File: config.mk
export PLATFORM = asap7
export DESIGN_NAME = program_loader
export DESIGN_NICKNAME = d
export VERILOG_FILES = /design/src/rtl/program_loader.sv
export SDC_FILE = /design/constraint.sdc
export NUM_CORES = 1
export LEC_CHECK = 0
export BUFFER_PORTS_ARGS = -buffer_cell BUFx2_ASAP7_75t_R
export CORE_MARGIN = 1
export CORE_UTILIZATION = 55
export CORNER = TC
export DETAILED_ROUTE_END_ITERATION = 7
export PLACE_DENSITY = 0.74
export SYNTH_ARGS = -nofsm -noshare
export SYNTH_HDL_FRONTEND = slang
export SYNTH_SLANG_ARGS = --single-unit
File: constraint.sdc
# times in ps, capacitances in fF
create_clock -name clk -period 358 [get_ports clk]
set_input_delay 17.9 -clock clk [delete_from_list [all_inputs] [get_ports clk]]
set_output_delay 17.9 -clock clk [all_outputs]
set_load 5 [all_outputs]
File: src/rtl/program_loader.sv
// program_loader: boots the core by streaming a length-prefixed, XOR-checked
// instruction image into instruction memory while holding the core in reset.
module program_loader #(
  parameter int ADDR_W  = 12,
  parameter int INSTR_W = 19,
  parameter int DEPTH   = 4096
) (
  input  logic               clk,
  input  logic               rst,
  input  logic               start,
  input  logic               in_valid,
  input  logic [7:0]         in_data,
  output logic               in_ready,
  output logic               wr_en,
  output logic [ADDR_W-1:0]  wr_addr,
  output logic [INSTR_W-1:0] wr_data,
  output logic               core_rst,
  output logic               busy,
  output logic               done,
  output logic               error,
  output logic [1:0]         err_code,
  output logic [ADDR_W:0]    words_loaded
);
  typedef enum logic [2:0] {IDLE, HDR0, HDR1, PAY, CHK, DONE, ERR} state_t;
  localparam logic [16:0] DEPTH_L = 17'(DEPTH);
  state_t state, nxt;
  logic [7:0] len_lo, b0, b1, csum;
  logic [ADDR_W:0] len_q;
  logic [15:0] len;
  logic [1:0] idx;
  logic acc, len_bad, rsv_bad, last_word;
  assign busy      = state inside {HDR0, HDR1, PAY, CHK};
  assign in_ready  = busy;
  assign done      = state == DONE;
  assign error     = state == ERR;
  assign core_rst  = state != DONE;
  assign acc       = in_valid & in_ready;
  assign len       = {in_data, len_lo};
  assign len_bad   = len == 16'd0 || {1'b0, len} > DEPTH_L;
  assign rsv_bad   = |in_data[7:3];
  assign last_word = words_loaded == len_q - 1'b1;
  always_comb begin
    nxt = state;
    case (state)
      IDLE, DONE, ERR: nxt = start ? HDR0 : state;
      HDR0:    nxt = acc ? HDR1 : HDR0;
      HDR1:    nxt = !acc ? HDR1 : len_bad ? ERR : PAY;
      PAY:     nxt = !(acc && idx == 2'd2) ? PAY : rsv_bad ? ERR : last_word ? CHK : PAY;
      CHK:     nxt = !acc ? CHK : in_data == csum ? DONE : ERR;
      default: nxt = IDLE;
    endcase
  end
  always_ff @(posedge clk or posedge rst) begin
    if (rst) begin
      state        <= IDLE;
      wr_en        <= 1'b0;
      wr_addr      <= '0;
      wr_data      <= '0;
      err_code     <= 2'd0;
      words_loaded <= '0;
      len_lo       <= '0;
      len_q        <= '0;
      b0           <= '0;
      b1           <= '0;
      csum         <= '0;
      idx          <= '0;
    end else begin
      state <= nxt;
      wr_en <= 1'b0;
      if (start && !busy) begin
        csum         <= '0;
        wr_addr      <= '0;
        words_loaded <= '0;
        err_code     <= 2'd0;
        idx          <= '0;
      end
      if (acc && state != CHK) csum <= csum ^ in_data;
      if (acc && state == HDR0) len_lo <= in_data;
      if (acc && state == HDR1) begin
        len_q <= len[ADDR_W:0];
        idx   <= '0;
        if (len_bad) err_code <= 2'd1;
      end
      if (acc && state == PAY) begin
        idx <= idx == 2'd2 ? 2'd0 : idx + 2'd1;
        if (idx == 2'd0) b0 <= in_data;
        if (idx == 2'd1) b1 <= in_data;
        if (idx == 2'd2 && rsv_bad) err_code <= 2'd2;
        // a word with reserved bits set is never written
        if (idx == 2'd2 && !rsv_bad) begin
          wr_en        <= 1'b1;
          wr_addr      <= words_loaded[ADDR_W-1:0];
          wr_data      <= {in_data[2:0], b1, b0};
          words_loaded <= words_loaded + 1'b1;
        end
      end
      if (acc && state == CHK && in_data != csum) err_code <= 2'd3;
    end
  end
endmodule

==> results.ini, run 1 <==
[critical_path]
slowest_stage=DFFASRHQNx1
worstSetupPathType=flip-flop to flip-flop
slowest_delay_ps=76
r2r-start=len_q[2]
required_ps=419
critical_path.startpoint_type=flip-flop
critPathBufInv=0
crit_chain=AND3x1 > XNOR2x2 > OR4x1 > OR5x1 > OR5x1 > AO221x1
crit_top_cell=OR5x1
crit_family=simple AND/OR/NAND/NOR gates
crit_start=len_q[2]
end_kind=flip-flop
cp_max_fo=5
critPathArrivalTime_ps=401

[logic_synthesis]
ys_top_cells_by_count=97 x DFFASRHQNx1, 66 x NAND2x1, 65 x INVx1
synth_top_cell_area_share=0.486
syn_area_um2=75.6
avgSynthCellArea_um2=0.145
yosysWarnings=1
synth.largest_area_cell=DFFASRHQNx1
synth.area.top_cells=DFFASRHQNx1 49%, OA21x2 7.8%, NAND2x1 7.6%
ys.flop_type=DFFASRHQNx1
synth.most_common_cell=DFFASRHQNx1
ys_seq_area_frac=0.486
async_flop_share=1.00
synth_cell_types=34
synth_cells=521
ys_ff_latch=97

[floorplanning]
dieWidth_um=13.7
start_util=0.558
std_cell_rows=43
core-area_um2=135
chipHeight_um=13.7
num_io_pins=64
die_area_um2=188

[grt]
gr-total-overflow=0
grt_pass1_vias=4880
grt_pass1_wl_mm=2.38
grt_max_degree=53
grtUsageTotal=0.0963

[layout]
final_core_util=0.660
antennaDiodeCount=0
area_growth_pct=18.2
layout-drive-gt1-share=0.322
finalNetCount=709

[place]
place_ws_ps=23.5
port_buffers=63
dp_hpwl_mm=1.08
routabilityCongestion=0.565

[route]
drtAntennaViolNets=0
wire_per_inst_um=1.87
drcViolationCount=0
drt-initial-drc-count=157
first_pass_iters=4
drt-vias-per-instance=6.85
m3_length_um=728
vias=5394
drt_wl_total_mm=1.47
route.m4.wl_um=153
wl_m2_um=552

[power_and_ir_drop]
ir_worst_vdd_uv=4250
clkPwrFrac=0.150
swShare=0.391
internal_power_w=0.000735
cellLeakagePower_nw=65.6
p_seq_frac=0.395
power_density_mw_per_mm2=13500
p_sw_w=0.000472
p_comb_frac=0.455

[timing]
finalCritPeriodShare=0.948
hold_violations=0
relSlewSlack=0.498
clock_skew_ps=4.35
worstMarginPinSlew_ps=161
setup_viol=0
final.setup.tns_ps=0
maxSlewViolCount=0
fmax_mhz=2950
final.setup.worst_slack_ps=18.5
rsz0062_at_grt=false
fin_crit_ps=340

[clocking]
h-tree-depth=3
path_clk_slew_ps=28
cts_resized=0
clk_path_buf_depth=2
clk-insertion-delay-late_ps=65
ctsHoldBuffers=10
cts_root_buffer=BUFx4
cts_setup_buffers=0
clock_sinks=97
cts_made_buffers=9
cts_tree=built

[status]
status=completed

[flow_run]
drv_cap=0

[worst_hold_path]
min-delay-start=start
hp-class=input port to flip-flop

[area by class of cell]
cell class | instances | area (µm²)
clock buffer | 12 | 1.37
clock inverter | 3 | 0.292
fill | 748 | 46.1
inverter | 65 | 2.87
multi-input combinational | 328 | 33.6
sequential | 97 | 36.8
tap | 86 | 2.51
tie | 97 | 4.24
timing repair buffer | 99 | 7.68
[path summary, 6_finish.rpt]
kind	endpoint	slack, ps	cells after the start
hold / removal	words_loaded[11]	5	4
min in group asynchronous	wr_data[18]	15	4
max in group asynchronous	len_lo[4]	226	5
setup reg to reg	state[1]	18	6
setup / recovery	state[1]	18	6
hold reg to reg	csum[0]	60	1
[power groups by stage]
stage               combinational [W]  clock, W  sequential (W)
finish                       0.000548  0.000181        0.000476
detailed placement           0.000543         0        0.000485
floorplan                    0.000468         0        0.000481
CTS                          0.000547  0.000182        0.000477
global placement             0.000536         0        0.000483
global route                 0.000571  0.000192        0.000482
[worst min-delay path: stages]
cell and delay, ps:
BUFx2 13, BUFx2 24, AO21x1 22, AOI21x1 10
[layout by cell type, fill, tap and decap left out, types with 10 or more instances in the layout]
| cell type | count |
|---|---|
| OA21x2 | 58 |
| DFFASRHQNx1 | 97 |
| AOI21x1 | 12 |
| BUFx2 | 76 |
| AO21x1 | 24 |
| INVx1 | 64 |
| AND3x1 | 46 |
| BUFx3 | 22 |
| XOR2x2 | 10 |
| OR3x1 | 17 |
| XNOR2x2 | 13 |
| TIEHIx1 | 97 |
| NAND2x1 | 66 |
| AND2x2 | 12 |
[flip-flops by register name (all words and copies together) (netlist names)]
name / cells
wr_data: 19
len_q: 13
words_loaded: 13
wr_addr: 12
b0: 8
b1: 8
csum: 8
len_lo: 8
state: 3
err_code: 2
idx: 2
wr_en: 1
[per-stage QoR]
stage          cells  hold WS (ps)  instance area [µm²]  power (W)
6_report         787          4.78                 89.3    0.00121
5_1_grt          787          1.91                 89.3    0.00124
3_5_place_dp     760          57.7                 86.8    0.00103
4_1_cts          785         0.320                 89.2    0.00121
3_3_place_gp     760          57.6                 86.8    0.00102
2_1_floorplan    617          26.1                 79.8   0.000949
[kinds of logic (layout without fill, tap and decap cells)]
logic type / after synthesis / after routing / synth area share
and+or+nand+nor: 188 / 188 / 0.228
AOI/OAI and AO/OA: 116 / 116 / 0.166
DFF: 97 / 97 / 0.486
buffers and inverters: 95 / 179 / 0.0686
xor gates and xnor gates: 23 / 23 / 0.0488
adders and majority gates: 1 / 1 / 0.00174
other: 1 / 97 / 0.000578
[per-layer routing]
| layer | GRT usage | share of wire | vias to the layer above |
|---|---|---|---|
| M3 | 0.192 | 0.49 | 368 |
| M5 | 0.0272 | 0.027 | 0 |
| M7 | 0 | 0 | - |
| M6 | 0 | 0 | 0 |
| M1 | - | - | 1988 |
| M4 | 0.0233 | 0.10 | 56 |
| M2 | 0.230 | 0.37 | 2982 |
Power figures use the tool's default switching activity.
==> run 2, diff against run 1 <==
--- a/config.mk
+++ b/config.mk
@@ -5,6 +5,7 @@
 export SDC_FILE = /design/constraint.sdc
 export NUM_CORES = 1
 export LEC_CHECK = 0
+export ABC_AREA = 1
 export BUFFER_PORTS_ARGS = -buffer_cell BUFx2_ASAP7_75t_R
 export CORE_MARGIN = 1
 export CORE_UTILIZATION = 55
==> run 2 against run 1 <==
  * Largest cell class unchanged
  * Clock power about the same
  * Total power decreased by 0.77%
  * Register-to-register slack gained 13 ps
  * Via count shrank 0.30%
  * Cell area up 0.85%
  * Highest routed layer unchanged
  * Critical path depth up 5
  * Setup slack better by 13 ps
  * Critical endpoint unchanged
==> results.ini, run 2 <==
[clocking]
path_clk_slew_ps=31
clock_sinks=97
h-tree-depth=3
cts_made_buffers=9
cts_tree=built
clk-insertion-delay-late_ps=68
cts_root_buffer=BUFx4
clk_path_buf_depth=2

[grt]
gr-total-overflow=0
grt_pass1_wl_mm=2.42
grt_pass1_vias=4950
grt_max_degree=54
grtUsageTotal=0.0991

[logic_synthesis]
ys_ff_latch=97
ys_top_cells_by_count=97 x DFFASRHQNx1, 96 x INVx1, 68 x AO21x1
syn_area_um2=76.3
ys_seq_area_frac=0.482
synth.most_common_cell=DFFASRHQNx1
yosysWarnings=1
synth.largest_area_cell=DFFASRHQNx1
synth_compound_area_frac=0.160
synth_simple_gate_area_share=0.221
synth_cells=543
synth_top_cell_area_share=0.482
synth_fa_ha_area_frac=0
avgSynthCellArea_um2=0.141
ys.flop_type=DFFASRHQNx1
synth_comb_area_leader=simple AND/OR/NAND/NOR gates
async_flop_share=1.00
synth_cell_types=36
synthXorXnorAreaFrac=0.0485
synth.area.top_cells=DFFASRHQNx1 48%, AO21x1 7.8%, NOR2x1 7.0%

[critical_path]
worstSetupPathType=flip-flop to flip-flop
slowest_delay_ps=85
crit_family=simple AND/OR/NAND/NOR gates
cp_max_fo=5
critPathBufInv=1
critical_path.startpoint_type=flip-flop
crit_top_cell=NAND2x2
rrSetupSlack_ps=31
critPathArrivalTime_ps=376
crit_chain=NAND2x2 > NOR2x2 > NAND2x2 > NOR2x1 > INVx1 > NAND2x1 > XOR2x2 > NOR2x2 > NAND2x2 > NAND2x1 > NAND3x1
slowest_stage=DFFASRHQNx1
required_ps=407
end_kind=flip-flop

[power_and_ir_drop]
internal_power_w=0.000681
p_sw_w=0.000516
clkPwrFrac=0.154
power_density_mw_per_mm2=13300
swShare=0.431
cellLeakagePower_nw=61.8
p_seq_frac=0.360
ir_worst_vdd_uv=5350
p_comb_frac=0.486

[route]
drt-vias-per-instance=6.59
drt-initial-drc-count=175
drt_wl_total_mm=1.50
route.m4.wl_um=169
drcViolationCount=0
wl_m2_um=550
m3_length_um=727
drtAntennaViolNets=0
vias=5378
wire_per_inst_um=1.84
first_pass_iters=4

[floorplanning]
start_util=0.561
num_io_pins=64
dieWidth_um=13.8
die_area_um2=190
chipHeight_um=13.8
core-area_um2=136
std_cell_rows=43

[place]
routabilityCongestion=0.539
placed_cell_area_um2=86.6
port_buffers=63
dp_hpwl_mm=1.09

[timing]
setup_viol=0
clock_skew_ps=5.49
fmax_mhz=3060
worstMarginPinSlew_ps=147
hold_violations=0
finalCritPeriodShare=0.912
rsz0062_at_grt=false
final.setup.tns_ps=0
maxSlewViolCount=0
relSlewSlack=0.540
fin_crit_ps=327

[layout]
antennaDiodeCount=0
biggestRegsByFlops=wr_data (19), len_q (13), words_loaded (13)
layout-drive-gt1-share=0.241
fin_area_um2=90.1
final_core_util=0.662
regMostFlops=wr_data
most-common-layout-cells=97 x DFFASRHQNx1, 97 x TIEHIx1, 95 x INVx1, 85 x BUFx2, 68 x AO21x1
area_growth_pct=18.1
num-fill-cells=730
largest_reg_flops=19
finalNetCount=737

[worst_hold_path]
hp-class=input port to async pin

[flow_run]
drv_cap=0

[status]
status=completed

==> run 2: cell types whose count changed in the layout (fill, tap and decap cells not counted), sizes merged, moves of 8 or more <==
| cell | before | now |
|---|---|---|
| NAND2 | 66 | 39 |
| OAI22 | 8 | 0 |
| OA21 | 58 | 6 |
| AO32 | 2 | 11 |
| INV | 68 | 109 |
| AO22 | 0 | 8 |
| OR3 | 19 | 6 |
| NOR2 | 7 | 66 |
| AND4 | 9 | 1 |
| AO21 | 24 | 68 |
| AND3 | 46 | 35 |
==> run 2: path summary, 6_finish.rpt <==
path / cells past startpoint / from / endpoint
worst max-delay path: 11 / len_q[0] / state[1]
worst min-delay path: 4 / rst / wr_data[10]
worst max register to register: 11 / len_q[0] / state[1]
worst min register to register: 2 / wr_addr[4] / wr_addr[4]
max in group asynchronous: 5 / rst / words_loaded[8]
min in group clk: 4 / in_data[6] / len_lo[6]
==> run 2: area by class of cell <==
| type | count | area, µm² | area share |
|---|---|---|---|
| inverters | 104 | 4.71 | 0.0523 |
| flip-flops and latches | 97 | 36.8 | 0.408 |
| repair buffers | 95 | 7.19 | 0.0798 |
| clock inverters | 6 | 0.802 | 0.00890 |
| tie cells | 97 | 4.24 | 0.0471 |
| multi-input cells | 321 | 32.8 | 0.364 |
| well taps | 86 | 2.51 | 0.0278 |
| clock buffers | 10 | 1.09 | 0.0121 |
==> run 2: cell families after synthesis <==
logic type,count (synthesis)
AND/OR/NAND/NOR,177
buffers and inverters,124
AO/OA/AOI/OAI,121
flip-flops,97
XOR/XNOR,23
other,1
==> run 2: per-layer routing <==
metal / vias to the layer above / part of all wire / global-route usage
M5: 0 / 0.037 / 0.0335
M2: 2947 / 0.37 / 0.243
M7: - / 0 / 0
M6: 0 / 0 / 0
M3: 370 / 0.48 / 0.188
M1: 1997 / - / -
M4: 64 / 0.11 / 0.0253
==> run 2: power groups by stage <==
stage	sequential (W)	clock [W]	combinational [W]
6_report	0.000431	0.000184	0.000582
5_1_grt	0.000436	0.000196	0.000610
4_1_cts	0.000431	0.000186	0.000581
3_5_place_dp	0.000439	0	0.000574
3_3_place_gp	0.000437	0	0.000565
2_1_floorplan	0.000434	0	0.000511
==> run 2: timing repair <==
| action | CTS | global route |
|---|---|---|
| endpoints found under the hold margin | 77 | 1 |
| hold buffers | 21 | 1 |
| setup buffers | 0 | 0 |
| gates resized for setup | 0 | 0 |
| setup endpoints to repair | 0 | 0 |
==> run 2: worst min-delay path: cells and delay by family <==
family / cells / cell delay (ps)
buffers and inverters: 4 / 94
==> run 2: stage by stage <==
step / hold WS [ps] / setup slack [ps] / total power, W / cells
2_1_floorplan: 25.8 / 47.5 / 0.000945 / 639
3_3_place_gp: 50.4 / 36.8 / 0.00100 / 778
3_5_place_dp: 51.9 / 30.1 / 0.00101 / 778
4_1_cts: 1.23 / 31.6 / 0.00120 / 815
5_1_grt: 0.812 / 19.4 / 0.00124 / 816
6_report: 3.84 / 31.3 / 0.00120 / 816
